`config.mk`:
```
export PLATFORM = ihp-sg13g2
export DESIGN_NAME = nv_nvdla_rt_csb_pipe
export DESIGN_NICKNAME = d
export VERILOG_FILES = /design/src/rtl/nv_nvdla_rt_csb_pipe.sv
export SDC_FILE = /design/constraint.sdc
export NUM_CORES = 1
export LEC_CHECK = 0
export ABC_AREA = 1
export BUFFER_PORTS_ARGS = -buffer_cell sg13g2_buf_2
export CAP_MARGIN = 0
export CORE_MARGIN = 30
export CORE_UTILIZATION = 45
export CTS_CLUSTER_SIZE = 7
export DETAILED_ROUTE_END_ITERATION = 16
export MAX_ROUTING_LAYER = Metal4
export PLACE_DENSITY = 0.72
export SETUP_SLACK_MARGIN = 0.02
export SKIP_CTS_REPAIR_TIMING = 1
export SLEW_MARGIN = 5
export SYNTH_ARGS = -nofsm -noshare
export SYNTH_HDL_FRONTEND = slang
export SYNTH_SLANG_ARGS = --single-unit
```
`constraint.sdc`:
```
create_clock -name nvdla_core_clk -period 3.7 [get_ports nvdla_core_clk]
set_clock_uncertainty 0.1 [all_clocks]
set_input_delay 0.555 -clock nvdla_core_clk [delete_from_list [all_inputs] [get_ports nvdla_core_clk]]
set_output_delay 0.555 -clock nvdla_core_clk [all_outputs]
set_load 0.1 [all_outputs]
```
`src/rtl/nv_nvdla_rt_csb_pipe.sv`:
```
`default_nettype none
// ============================================================================
// Module   : nv_nvdla_rt_csb_pipe
// Purpose  : CSB retiming pipe between the CSB master and a unit's CSB slave.
//            The request path is a chain of skid-buffered stages that honours
//            downstream backpressure. The response path is a valid-only delay
//            line. Response-expecting requests are counted so the block can
//            report idle and flag protocol violations.
// Ports    :
//   nvdla_core_clk   core clock
//   nvdla_core_rstn  synchronous active-low reset
//   req_src_*        upstream request handshake and payload
//   req_dst_*        downstream request handshake and payload
//   resp_src_*       response from the slave (no backpressure)
//   resp_dst_*       delayed response towards the master
//   outs_cnt         outstanding response-expecting requests
//   idle             nothing in flight and outs_cnt == 0
//   err              sticky counter over/underflow flag
// Revision : 1.0  initial release
// ============================================================================
module nv_nvdla_rt_csb_pipe #(
  parameter int REQ_W       = 63,
  parameter int RESP_W      = 34,
  parameter int REQ_STAGES  = 3,
  parameter int RESP_STAGES = 3,
  parameter int WR_BIT      = 54,
  parameter int NP_BIT      = 55,
  parameter int CNT_W       = 4
) (
  input  logic              nvdla_core_clk,
  input  logic              nvdla_core_rstn,
  input  logic              req_src_pvld,
  output logic              req_src_prdy,
  input  logic [REQ_W-1:0]  req_src_pd,
  output logic              req_dst_pvld,
  input  logic              req_dst_prdy,
  output logic [REQ_W-1:0]  req_dst_pd,
  input  logic              resp_src_valid,
  input  logic [RESP_W-1:0] resp_src_pd,
  output logic              resp_dst_valid,
  output logic [RESP_W-1:0] resp_dst_pd,
  output logic [CNT_W-1:0]  outs_cnt,
  output logic              idle,
  output logic              err
);

  localparam logic [CNT_W-1:0] c_cnt_max = {CNT_W{1'b1}};

  // --------------------------------------------------------------------------
  // Request path. Index i of the chain vectors is the input side of stage i;
  // index REQ_STAGES is the downstream port, so zero stages collapses to a
  // plain combinational passthrough.
  // --------------------------------------------------------------------------
  logic [REQ_STAGES:0] w_req_vld;
  logic [REQ_STAGES:0] w_req_rdy;
  logic [REQ_W-1:0]    w_req_pd [REQ_STAGES+1];
  logic [REQ_STAGES:0] w_req_busy;

  assign w_req_vld[0]          = req_src_pvld;
  assign w_req_pd[0]           = req_src_pd;
  assign req_src_prdy          = w_req_rdy[0];
  assign req_dst_pvld          = w_req_vld[REQ_STAGES];
  assign req_dst_pd            = w_req_pd[REQ_STAGES];
  assign w_req_rdy[REQ_STAGES] = req_dst_prdy;
  assign w_req_busy[REQ_STAGES] = 1'b0;

  for (genvar i = 0; i < REQ_STAGES; i++) begin : g_req_stage
    logic             r_main_vld;
    logic             r_skid_vld;
    logic [REQ_W-1:0] r_main_pd;
    logic [REQ_W-1:0] r_skid_pd;
    logic             w_acc;
    logic             w_take;

    // Ready comes straight from the skid flop, which breaks the ready path
    // between stages.
    assign w_acc  = w_req_vld[i] & ~r_skid_vld;
    assign w_take = r_main_vld & w_req_rdy[i+1];

    always_ff @(posedge nvdla_core_clk) begin
      if (!nvdla_core_rstn) begin
        r_main_vld <= 1'b0;
        r_skid_vld <= 1'b0;
      end else if (w_take) begin
        if (r_skid_vld) begin
          // Skid refills main; no accept is possible while skid is full.
          r_main_vld <= 1'b1;
          r_skid_vld <= 1'b0;
        end else begin
          r_main_vld <= w_acc;
        end
      end else if (w_acc) begin
        if (r_main_vld) begin
          r_skid_vld <= 1'b1;
        end else begin
          r_main_vld <= 1'b1;
        end
      end
    end

    always_ff @(posedge nvdla_core_clk) begin
      if (w_take) begin
        if (r_skid_vld) begin
          r_main_pd <= r_skid_pd;
        end else if (w_acc) begin
          r_main_pd <= w_req_pd[i];
        end
      end else if (w_acc) begin
        if (r_main_vld) begin
          r_skid_pd <= w_req_pd[i];
        end else begin
          r_main_pd <= w_req_pd[i];
        end
      end
    end

    assign w_req_rdy[i]   = ~r_skid_vld;
    assign w_req_vld[i+1] = r_main_vld;
    assign w_req_pd[i+1]  = r_main_pd;
    assign w_req_busy[i]  = r_main_vld | r_skid_vld;
  end

  // --------------------------------------------------------------------------
  // Response path: valid-only delay line, payload captured only alongside a
  // valid so idle cycles do not toggle the wide data flops.
  // --------------------------------------------------------------------------
  logic [RESP_STAGES:0] w_resp_vld;
  logic [RESP_W-1:0]    w_resp_pd [RESP_STAGES+1];
  logic [RESP_STAGES:0] w_resp_busy;

  assign w_resp_vld[0]            = resp_src_valid;
  assign w_resp_pd[0]             = resp_src_pd;
  assign resp_dst_valid           = w_resp_vld[RESP_STAGES];
  assign resp_dst_pd              = w_resp_pd[RESP_STAGES];
  assign w_resp_busy[RESP_STAGES] = 1'b0;

  for (genvar j = 0; j < RESP_STAGES; j++) begin : g_resp_stage
    logic              r_vld;
    logic [RESP_W-1:0] r_pd;

    always_ff @(posedge nvdla_core_clk) begin
      if (!nvdla_core_rstn) begin
        r_vld <= 1'b0;
      end else begin
        r_vld <= w_resp_vld[j];
      end
    end

    always_ff @(posedge nvdla_core_clk) begin
      if (w_resp_vld[j]) begin
        r_pd <= w_resp_pd[j];
      end
    end

    assign w_resp_vld[j+1] = r_vld;
    assign w_resp_pd[j+1]  = r_pd;
    assign w_resp_busy[j]  = r_vld;
  end

  // --------------------------------------------------------------------------
  // Outstanding counter: reads and non-posted writes expect a response.
  // --------------------------------------------------------------------------
  logic             w_inc;
  logic             w_dec;
  logic [CNT_W-1:0] r_outs_cnt;
  logic             r_err;

  assign w_inc = req_dst_pvld & req_dst_prdy &
                 (~req_dst_pd[WR_BIT] | req_dst_pd[NP_BIT]);
  assign w_dec = resp_dst_valid;

  always_ff @(posedge nvdla_core_clk) begin
    if (!nvdla_core_rstn) begin
      r_outs_cnt <= '0;
      r_err      <= 1'b0;
    end else if (w_inc && !w_dec) begin
      if (r_outs_cnt == c_cnt_max) begin
        r_err <= 1'b1;
      end else begin
        r_outs_cnt <= r_outs_cnt + CNT_W'(1);
      end
    end else if (w_dec && !w_inc) begin
      if (r_outs_cnt == '0) begin
        r_err <= 1'b1;
      end else begin
        r_outs_cnt <= r_outs_cnt - CNT_W'(1);
      end
    end
  end

  assign outs_cnt = r_outs_cnt;
  assign err      = r_err;
  assign idle     = ~(|w_req_busy) & ~(|w_resp_busy) & (r_outs_cnt == '0);

endmodule
`default_nettype wire

```
Word-level counts from Yosys, hierarchy flattened
Index checks and enable logic that the tools add are counted.
{"block": "word_totals", "ff_bits": 494, "in_bits": 102, "output_inout_bits": 106}
{"block": "op_classes", "n_addsub": 2, "eq_ne": 7, "mux": 32, "n_bitwise": 21, "reduce_logical": 29}
{"operator": "2-to-1 mux 63 bit", "count": 15}
{"operator": "AND reduction 3 bit", "count": 8}
{"operator": "2-to-1 mux 4 bit", "count": 4}
{"operator": "nonzero test 2 bit", "count": 8}
{"operator": "2-to-1 mux 1 bit", "count": 13}
{"operator": "inverter 1 bit", "count": 10}
{"operator": "!= test 2 x 1 -> 1 bit (second input constant)", "count": 4}
{"operator": "bitwise AND 1 bit", "count": 7}
{"operator": "AND reduction 2 bit", "count": 3}
{"operator": "OR reduction 2 bit", "count": 3}
{"operator": "OR reduction 3 bit", "count": 2}
{"operator": "adder 4 x 1 -> 4 bit (second input constant)", "count": 1}
{"operator": "== test 4 bit (second input constant)", "count": 1}
{"operator": "logical NOT 4 bit", "count": 1}
{"operator": "!= test 2 bit (second input constant)", "count": 2}
{"operator": "OR 1 bit", "count": 4}
{"operator": "subtractor 4 x 1 -> 4 bit (second input constant)", "count": 1}
{"operator": "logical AND 1 bit", "count": 2}
{"operator": "logical NOT 1 bit", "count": 2}

Longest topological paths before layout
Gate-level depths: netlist of the first run.
{"block": "depth", "word_depth": 7, "ltp_mapped": 11, "mapped_depth_nobuf": 10}

Worst setup path before layout of the first run
OpenSTA, ideal clock, no wires.
{"block": "synth_path", "path_kind": "reg2out", "from": "register r_outs_cnt[0] (netlist: outs_cnt[0])", "to": "output idle", "arrival_time_ns": 2.135, "t_required_ns": 3.045, "setup_slack_ns": 0.910, "path_stages_with_launch": 5, "n_path_buf": 1, "path_cell_list": "dfrbpq_1 > buf_4 > nor4_1 > nand3_1 > nor4_1"}
{"block": "synth_via", "elab_chain_cells": 2}
{"element": "from (decl)", "line": "165", "rtl": "logic [CNT_W-1:0] r_outs_cnt;"}
{"element": "from (signal assigned)", "line": "180", "rtl": "r_outs_cnt <= r_outs_cnt + CNT_W'(1);"}
{"element": "from (signal assigned)", "line": "186", "rtl": "r_outs_cnt <= r_outs_cnt - CNT_W'(1);"}
{"element": "logical NOT 4 bit", "line": "193", "rtl": "assign idle = ~(|w_req_busy) & ~(|w_resp_busy) & (r_outs_cnt == '0);"}
{"element": "bitwise AND 1 bit", "line": "193"}
{"element": "to (decl)", "line": "43", "rtl": "output logic idle,"}
Every way passes these cells.

Worst setup path in the final report of the first run
Ends and elaborated chain as after synthesis.

==> reports/results.tsv, run 1 <==
metric	value	unit
Net Switching	0.00370	W
Pins Over Slew Limit	0	
Layout area overhead	24.9	%
CP max stage cell	buf_2	
CP Class	reg2out	
worst-margin pin slew	473	ps
Syn Area/Cell	18.8	um2
post-route insts no fill	2892	
sequential share of the synthesized area	62.7	%
NumNets Final	2986	
final hold violations	0	
# DRC	0	
total grt overflow	0	
most frequent cells in the layout	690 x o21ai_1, 494 x dfrbpq_1, 494 x tiehi	
critical path cell sequence	nor4_1 -> nand3_1 -> nor4_1 -> buf_2	
pwr/cell area	339	nW/um2
post-placement setup slack	1320	ps
CP startpoint kind	flop	
Hold WC Path Type	reg2reg	
placed cells	2794	
endpoints failing setup	0	
Max Clk Rate	0.455	GHz
max-fanout violation count	1	
drt total wl	72000	um
gr usage total	10.4	%
Clock transition at path regs	20	ps
CTS max path bufs	3	
combinational cell fraction of total power	14.0	%
Int Pwr	0.0127	W
first-pass GRT wire length	112000	um
mapped cell area	38600	um2
P_leak	2660	nW
setup ws final	1500	ps
status	finished, violations left	
final worst path period share	59.4	%
Seq cells post-synth	494	
antenna violations before repair	0	
RePlAce Congestion	0.694	
violated checks	fanout limit	
TAP cells	0	
distinct cell type count after synthesis	27	
minimum clock period	2200	ps
Final TNS setup	0	ps
fin util	56.7	%
Crit. End Element	output port	
I/O Pins	208	
Req. time, crit path	3040	ps
vias in the first global route	16497	
CTS tree	built	
register-to-register setup slack	1510	ps
critical path's most frequent cell	nor4_1	
crit-path max cell delay	300	ps
Rel. slew slack	81.1	%
Avg WL per Cell	24.9	um
drt via density	5.42	
pin count of the biggest net entering global routing	17	
TritonCTS buffer count	88	
vias	15669	
Clk Latency, worst-skew pair	340	ps
CTS Sinks	494	
Yosys warning total	1	
switching share of power	22.6	%
fraction of layout cells with a size suffix above 1	11.3	%
# rows	77	
I/O Buffers	207	
CP Max Fanout	7	
antenna cells	0	
Max-cap violations	0	
root buffer cell	buf_16	
Die Area	125000	um2
HPWL Detailed	56800	um
Die W	353	um
Worst Path Arrival	1540	ps
Initial Utilization	45.4	%
H-Tree Depth	4	
Starting DRT DRC Count	721	
DRT Pass-1 Iters	5	
Clk pwr share	33.7	%
Reg power frac	52.3	%
Final ANT Viol Nets	0	
die height	353	um
Core Region	85100	um2
leading cell type in the layout, fill and taps excluded	o21ai_1	
Syn Inst Count	2048	
RSZ-0062 raised after global routing	false	
Max IR drop VDD	13.4	mV
[flip-flops by register name, summed over array words and instances (netlist names)]
register,count
req_dst_pd,63
g_req_stage.r_main_vld,2
g_req_stage.r_skid_vld,3
req_dst_pvld,1
outs_cnt,4
err,1
g_resp_stage.r_pd,68
resp_dst_pd,34
g_req_stage.r_main_pd,126
g_req_stage.r_skid_pd,189
g_resp_stage.r_vld,2
resp_dst_valid,1
[metrics by stage]
step	hold WS, ps	cell area (um2)	total power, W
detailed placement	183	43800	0.0109
floorplan	168	42200	0.0103
finish	188	48200	0.0164
CTS	190	48200	0.0164
global route	200	48200	0.0168
global placement	179	43800	0.0109
[synth_stat cells]
library cell,n,area share [%]
o21ai_1,690,16
dfrbpq_1,494,63
inv_1,264,3.7
nand2_1,211,4.0
mux2_1,102,4.8
buf_2,69,1.6
a221oi_1,64,2.4
buf_4,57,2.1
buf_1,32,0.60
a21oi_1,10,0.24
nor2_1,8,0.15
nand2_2,6,0.17
nand3_1,5,0.12
buf_8,4,0.24
nor2b_2,4,0.13
xnor2_1,4,0.15
a22oi_1,3,0.084
inv_2,3,0.056
nor2_2,3,0.085
nor3_1,3,0.071
a21oi_2,2,0.075
inv_4,2,0.056
nand2b_1,2,0.047
nor2b_1,2,0.047
nor4_1,2,0.056
nor3_2,1,0.042
tiehi,1,0.019
[power by group through the flow]
stage          combinational [W]  clock (W)  sequential [W]
2_1_floorplan           0.000691          0         0.00963
3_3_place_gp             0.00227          0         0.00859
3_5_place_dp             0.00230          0         0.00862
4_1_cts                  0.00232    0.00556         0.00857
5_1_grt                  0.00247    0.00576         0.00862
6_report                 0.00230    0.00551         0.00856
[worst max-delay path: cells and delay by family (launching register included)]
kind / cells / cell delay, ps
buf+inv: 1 / 300
flops: 1 / 240
simple gates: 3 / 660
[kinds of logic (layout without fill, tap and decap cells)]
| logic type | Yosys count | after routing | synth area share (%) |
|---|---|---|---|
| AO/OA/AOI/OAI | 769 | 769 | 19.0 |
| XOR/XNOR | 4 | 4 | 0.150 |
| AND/OR/NAND/NOR | 247 | 247 | 4.88 |
| multiplexers | 102 | 102 | 4.79 |
| buffers and inverters | 431 | 782 | 8.45 |
| flip-flops | 494 | 494 | 62.7 |
| other | 1 | 494 | 0.0188 |
[area by class of cell]
class | count | area, um2
flip-flops and latches | 494 | 24200
clock buffers | 98 | 4420
fillers | 4302 | 36900
inverters | 269 | 1480
multi-input cells | 1122 | 11100
repair buffers | 415 | 3390
tie cells | 494 | 3590
[worst paths after layout]
path / startpoint / to / cells after the start
min: g_req_stage[0].r_skid_pd[28] / g_req_stage[0].r_skid_pd[28] / 2
min reg2reg: g_req_stage[0].r_skid_pd[28] / g_req_stage[0].r_skid_pd[28] / 2
max reg2reg: g_req_stage[1].r_main_vld / g_req_stage[1].r_main_pd[46] / 8
max: outs_cnt[0] / idle / 4
[per-layer routing]
metal	vias up	GRT usage (%)	wire [um]
Metal5	-	-	0
Metal4	0	0.104	1350
Metal3	265	13.4	35100
Metal2	6909	16.8	35500
Metal1	8495	-	-
(Power assumes the default switching activity.)
==> inputs of run 2 (changes only) <==
ABC_AREA = 0   (was 1)
PLACE_DENSITY = 0.71   (was 0.72)
clock period = 2.3 ns   (was 3.7 ns; I/O delays follow)
==> run 2 against run 1 <==
The flow still finishes with violations (fanout limit). Global-route usage fell by 1.5 points. Core utilization fell by 0.37 points. Wire length fell by 14%. Register-to-register slack got worse by 980 ps. Flip-flop and latch count did not move. Final cell count fell by 25%. Non-clock buffer count fell by 85. Area after synthesis rose by 1.0%. Critical path depth fell by 1.
==> reports/results.tsv, run 2 <==
metric	value	unit	change
worst-margin pin slew	537	ps	+64.6 ps
Yosys top cell area share	62.1	%	-0.62 points
vias	11314		-28%
I/O Buffers	207		unchanged
H-Tree Depth	4		unchanged
biggest regs	g_req_stage.r_skid_pd (189), g_req_stage.r_main_pd (126), g_resp_stage.r_pd (68)		
distinct cell type count after synthesis	28		+3.7%
first-pass GRT wire length	94100	um	-16%
Metal3 WL	32000	um	-8.8%
most common flop cell mapped by yosys	dfrbpq_1		
Worst R2R End	g_req_stage[0].r_main_pd[44]		
Worst Path Arrival	1390	ps	-150 ps
vias in the first global route	13074		-21%
Clk pwr share	31.1	%	-2.6 points
drt total wl	61700	um	-14%
Hold WC Path Type	in2reg		
Seq cells post-synth	494		unchanged
combinational cell fraction of total power	17.8	%	+3.8 points
post-synth top area cell	dfrbpq_1		
Syn Area/Cell	29.0	um2	+54%
Int Pwr	0.0217	W	+71%
drt via density	5.21		-3.9%
pwr/cell area	593	nW/um2	+75%
HPWL Detailed	47900	um	-16%
Clock transition at path regs	20	ps	about the same
Avg WL per Cell	28.4	um	+14%
total grt overflow	0		unchanged
leading cell type in the layout, fill and taps excluded	mux2_1		
P_leak	2720	nW	+2.5%
fraction of layout cells with a size suffix above 1	15.3	%	+4.1 points
Syn Inst Count	1343		-34%
Pins Over Slew Limit	0		unchanged
Synth area leaders	dfrbpq_1 62%, mux2_1 31%, buf_8 2.7%		
minimum clock period	1840	ps	
Final ANT Viol Nets	0		unchanged
CTS tree	built		
Die Area	126000	um2	+0.83%
CTS Sinks	494		unchanged
Rel. slew slack	78.6	%	-2.6 points
sequential share of the synthesized area	62.1	%	-0.62 points
TAP cells	0		unchanged
I/O Pins	208		unchanged
Metal4 wire len	257	um	-81%
gr usage total	8.82	%	-1.5 points
r2r startpoint	g_req_stage[0].r_main_vld		
CTS max path bufs	3		unchanged
CP startpoint kind	flop		
switching share of power	24.0	%	+1.4 points
Final TNS setup	0	ps	unchanged
Largest register FFs	189		unchanged
WHS Endpoint	resp_dst_valid		
max-fanout violation count	1		unchanged
Layout area overhead	23.5	%	
RePlAce Congestion	0.685		-1.3%
register-to-register setup slack	530	ps	-980 ps
Tot Pwr	0.0285	W	+74%
Initial Utilization	45.6	%	+0.23 points
Max IR drop VDD	6.64	mV	-51%
# DRC	0		unchanged
Clk Latency, worst-skew pair	320	ps	-20 ps
fin util	56.3	%	-0.37 points
Yosys warning total	1		unchanged
final worst path period share	79.9	%	
pin count of the biggest net entering global routing	17		unchanged
# rows	77		unchanged
RSZ-0062 raised after global routing	false		
Reg power frac	51.2	%	-1.1 points
Die W	354	um	+0.41%
violated checks	fanout limit		
Net Switching	0.00686	W	+85%
Max-cap violations	0		unchanged
count leader, synth	mux2_1		
commonest cells in the netlist	670 x mux2_1, 494 x dfrbpq_1, 45 x buf_8		
Core Region	85500	um2	+0.49%
WL Metal2	29400	um	-17%
NumNets Final	2267		-24%
antenna cells	0		unchanged
Max Clk Rate	0.544	GHz	
CP Class	reg2out		
root buffer cell	buf_16		
endpoints failing setup	0		unchanged
most frequent cells in the layout	670 x mux2_1, 494 x dfrbpq_1, 494 x tiehi		
hold depth	2		unchanged
die height	354	um	+0.41%
TritonCTS buffer count	88		unchanged
Crit. End Element	output port		
Starting DRT DRC Count	322		-55%
status	finished, violations left		
reg2reg path depth	7		-1
Biggest register	g_req_stage.r_skid_pd		
antenna violations before repair	0		unchanged
final hold violations	0		unchanged
worst hold start	nvdla_core_rstn		
mapped cell area	39000	um2	+1.0%
DRT Pass-1 Iters	6		+1
CP Max Fanout	7		unchanged
Req. time, crit path	1860	ps	-1180 ps
[run 2: changes by cell type after synthesis, moves of 8 or more]
cell	change
buf_8	+41
a221oi_1	-62
o21ai_1	-679
buf_2	-53
nand2_1	-205
inv_1	-255
buf_4	-43
buf_1	-24
buf_16	+8
mux2_1	+568
[run 2: routing by layer]
layer / up-vias / global-route usage [%] / share of wire, %
Metal4: 0 / 0.0167 / 0.42
Metal2: 4876 / 13.5 / 48
Metal5: - / - / 0
Metal3: 59 / 12.1 / 52
Metal1: 6379 / - / -
[run 2: per-stage QoR]
| step | worst slack, ps | hold slack (ps) | area (um2) | instances |
|---|---|---|---|---|
| finish | 462 | 106 | 48100 | 2173 |
| global route | 316 | 55.8 | 48100 | 2173 |
| CTS | 405 | 51.9 | 48100 | 2173 |
| detailed placement | 474 | 201 | 43700 | 2075 |
| global placement | 525 | 202 | 43700 | 2075 |
| floorplan | 631 | 199 | 42600 | 1836 |
[run 2: kinds of logic (layout without fill, tap and decap cells)]
| family | count (synthesis) | after routing | share of synthesized area (%) |
|---|---|---|---|
| AO/OA/AOI/OAI | 28 | 28 | 0.698 |
| flip-flops | 494 | 494 | 62.1 |
| buffers and inverters | 100 | 437 | 4.82 |
| multiplexers | 670 | 670 | 31.2 |
| AND/OR/NAND/NOR | 50 | 50 | 1.21 |
| other | 1 | 494 | 0.0186 |
[run 2: critical path, stage by stage (launching register included)]
cell	delay, ps
dfrbpq_1	230
nor4_1	340
and4_1	260
buf_2	230
[run 2: layout make-up]
class	count	area [um2]
tie	494	3590
timing repair buffer	330	2980
fill	4157	37400
multi-input combinational	748	12900
clock buffer	98	4420
sequential	494	24200
inverter	9	49.0
[run 2: power by group through the flow]
stage                     Combinational, W  Sequential (W)  Clock [W]
after floorplan                    0.00165          0.0169          0
after global placement             0.00506          0.0147          0
after detailed placement           0.00512          0.0147          0
after CTS                          0.00514          0.0147    0.00897
after global routing               0.00535          0.0148    0.00930
final                              0.00506          0.0146    0.00886
[run 2: worst max-delay path by stage]
stage                     slack (ps)                      endpoint                       from  depth (start not counted)
after floorplan                  630                          idle                outs_cnt[2]                          3
after detailed placement         470  g_req_stage[0].r_main_pd[44]  g_req_stage[0].r_main_vld                          7
after CTS                        410                          idle                outs_cnt[0]                          3
after global placement           530  g_req_stage[0].r_main_pd[39]  g_req_stage[0].r_main_vld                          7
after global routing             320                          idle                outs_cnt[0]                          3
final                            460                          idle                outs_cnt[0]                          3
==> inputs of run 3 (changes only) <==
clock period = 1.7 ns   (was 2.3 ns; I/O delays follow)
==> run 3 against run 2 <==
The run still ends with fanout limit unresolved. Register-to-register slack got worse by 350 ps. Critical path depth did not move. Setup slack got worse by 300 ps. Via count rose by 3.1%. Wire length rose by 3.6%. Worst hold slack got worse by 68 ps. Critical endpoint unchanged. Sequential power rose by 36%. Cell area rose by 2.7%. Core utilization rose by 1.5 points. Sequential share of layout area fell by 1.3 points.
==> reports/results.tsv, run 3 (synthesis gave the netlist of run 2 again) <==
metric	value	unit	change
Top delay family on crit path	simple AND/OR/NAND/NOR gates		
Largest register FFs	189		unchanged
final worst path period share	90.5	%	
worst-margin pin slew	398	ps	-139 ps
H-Tree Depth	4		unchanged
most frequent cells in the layout	670 x mux2_1, 494 x dfrbpq_1, 494 x tiehi		
antenna violations before repair	0		unchanged
Crit. End Element	output port		
CP Max Fanout	8		+1
Die W	354	um	unchanged
Core Region	85500	um2	unchanged
Initial Utilization	45.6	%	unchanged
worst path buffer plus inverter count	1		unchanged
Net Switching	0.00930	W	+36%
I/O Buffers	207		unchanged
minimum clock period	1540	ps	
Worst Path Arrival	1180	ps	-210 ps
pin count of the biggest net entering global routing	17		unchanged
FILL cells	4044		-2.7%
vias	11668		+3.1%
switching share of power	24.0	%	about the same
Max IR drop VDD	9.39	mV	+42%
combinational cell fraction of total power	18.0	%	+0.2 points
Req. time, crit path	1340	ps	-520 ps
FF/Latch Area	24200	um2	unchanged
Tot Pwr	0.0387	W	+36%
gr usage total	9.01	%	+0.19 points
antenna cells	0		unchanged
RePlAce Congestion	0.680		-0.70%
CTS tree	built		
post-route cell area	49400	um2	+2.7%
status	finished, violations left		
r2r startpoint	g_req_stage[1].r_skid_vld		
NumNets Final	2347		+3.5%
Die Area	126000	um2	unchanged
Avg WL per Cell	28.3	um	-0.13%
I/O Pins	208		unchanged
Clk pwr share	30.9	%	-0.2 points
max-fanout violation count	1		unchanged
DRT Pass-1 Iters	4		-2
drt total wl	63900	um	+3.6%
P_leak	2680	nW	-1.5%
biggest regs	g_req_stage.r_skid_pd (189), g_req_stage.r_main_pd (126), g_resp_stage.r_pd (68)		
leading cell type in the layout, fill and taps excluded	mux2_1		
total grt overflow	0		unchanged
Hold WC Path Type	in2reg		
drt via density	5.18		-0.53%
Clock transition at path regs	20	ps	about the same
Final ANT Viol Nets	0		unchanged
pwr/cell area	783	nW/um2	+32%
crit-path max cell delay	280	ps	-60 ps
TritonCTS buffer count	88		unchanged
Reg power frac	51.1	%	about the same
worst hold start	req_src_pd[10]		
first-pass GRT wire length	96500	um	+2.5%
Post-DP Area	43900	um2	+0.35%
# DRC	0		unchanged
Pins Over Slew Limit	0		unchanged
Rel. slew slack	84.1	%	+5.6 points
CP startpoint kind	flop		
Max-cap violations	0		unchanged
Starting DRT DRC Count	307		-4.7%
Int Pwr	0.0294	W	+36%
CP max stage cell	dfrbpq_1		
post-placement setup slack	195	ps	-279 ps
multi-input logic area	12900	um2	about the same
final hold violations	0		unchanged
Biggest register	g_req_stage.r_skid_pd		
HPWL Detailed	48700	um	+1.6%
vias in the first global route	13313		+1.8%
Max Clk Rate	0.650	GHz	
CTS Sinks	494		unchanged
root buffer cell	buf_16		
Final TNS setup	0	ps	unchanged
CP Class	reg2out		
hold slack	38.1	ps	-67.7 ps
endpoints failing setup	0		unchanged
Layout area overhead	26.8	%	
setup ws final	161	ps	-301 ps
CP startpoint	g_resp_stage[0].r_vld		
critical path cell sequence	nor4_1 -> and4_1 -> buf_4		
CTS max path bufs	3		unchanged
die height	354	um	unchanged
Clk Latency, worst-skew pair	330	ps	about the same
violated checks	fanout limit		
# rows	77		unchanged
TAP cells	0		unchanged
RSZ-0062 raised after global routing	false		
fraction of layout cells with a size suffix above 1	15.6	%	+0.25 points
==> run 3: cell count changes in the layout (fill, tap and decap cells not counted), sizes merged <==
| cell | previous run | this run |
|---|---|---|
| dlygate4sd3 | 0 | 68 |
| buf | 428 | 440 |
==> run 3: through the flow <==
stage          util (%)  instances
6_report           57.8       2253
3_3_place_gp       51.3       2085
2_1_floorplan         -       1836
3_5_place_dp       51.3       2085
4_1_cts            56.5       2183
5_1_grt            57.8       2253
==> run 3: worst paths after layout <==
kind	slack [ps]	end	cells past startpoint
setup / recovery	160	idle	3
setup reg to reg	180	g_req_stage[0].r_skid_pd[56]	7
hold reg to reg	210	req_dst_pd[13]	1
hold / removal	40	g_req_stage[0].r_skid_pd[10]	2
==> run 3: routing by layer <==
| metal | up-vias | track usage [%] | wire (um) |
|---|---|---|---|
| Metal1 | 6542 | - | - |
| Metal2 | 5061 | 13.7 | 30900 |
| Metal3 | 65 | 12.4 | 32800 |
| Metal4 | 0 | 0 | 259 |
| Metal5 | - | - | 0 |
==> run 3: power groups by stage <==
| stage | clock network (W) | logic, W | registers (W) |
|---|---|---|---|
| 2_1_floorplan | 0 | 0.00224 | 0.0229 |
| 3_3_place_gp | 0 | 0.00684 | 0.0199 |
| 3_5_place_dp | 0 | 0.00692 | 0.0200 |
| 4_1_cts | 0.0121 | 0.00695 | 0.0199 |
| 5_1_grt | 0.0126 | 0.00737 | 0.0201 |
| 6_report | 0.0120 | 0.00697 | 0.0198 |
==> run 3: final cells by class <==
| cell class | count | area share (%) |
|---|---|---|
| inverters | 9 | 0.0991 |
| clock buffers | 98 | 8.95 |
| multi-input cells | 748 | 26.1 |
| tie cells | 494 | 7.25 |
| repair buffers | 410 | 8.62 |
| flip-flops and latches | 494 | 49.0 |
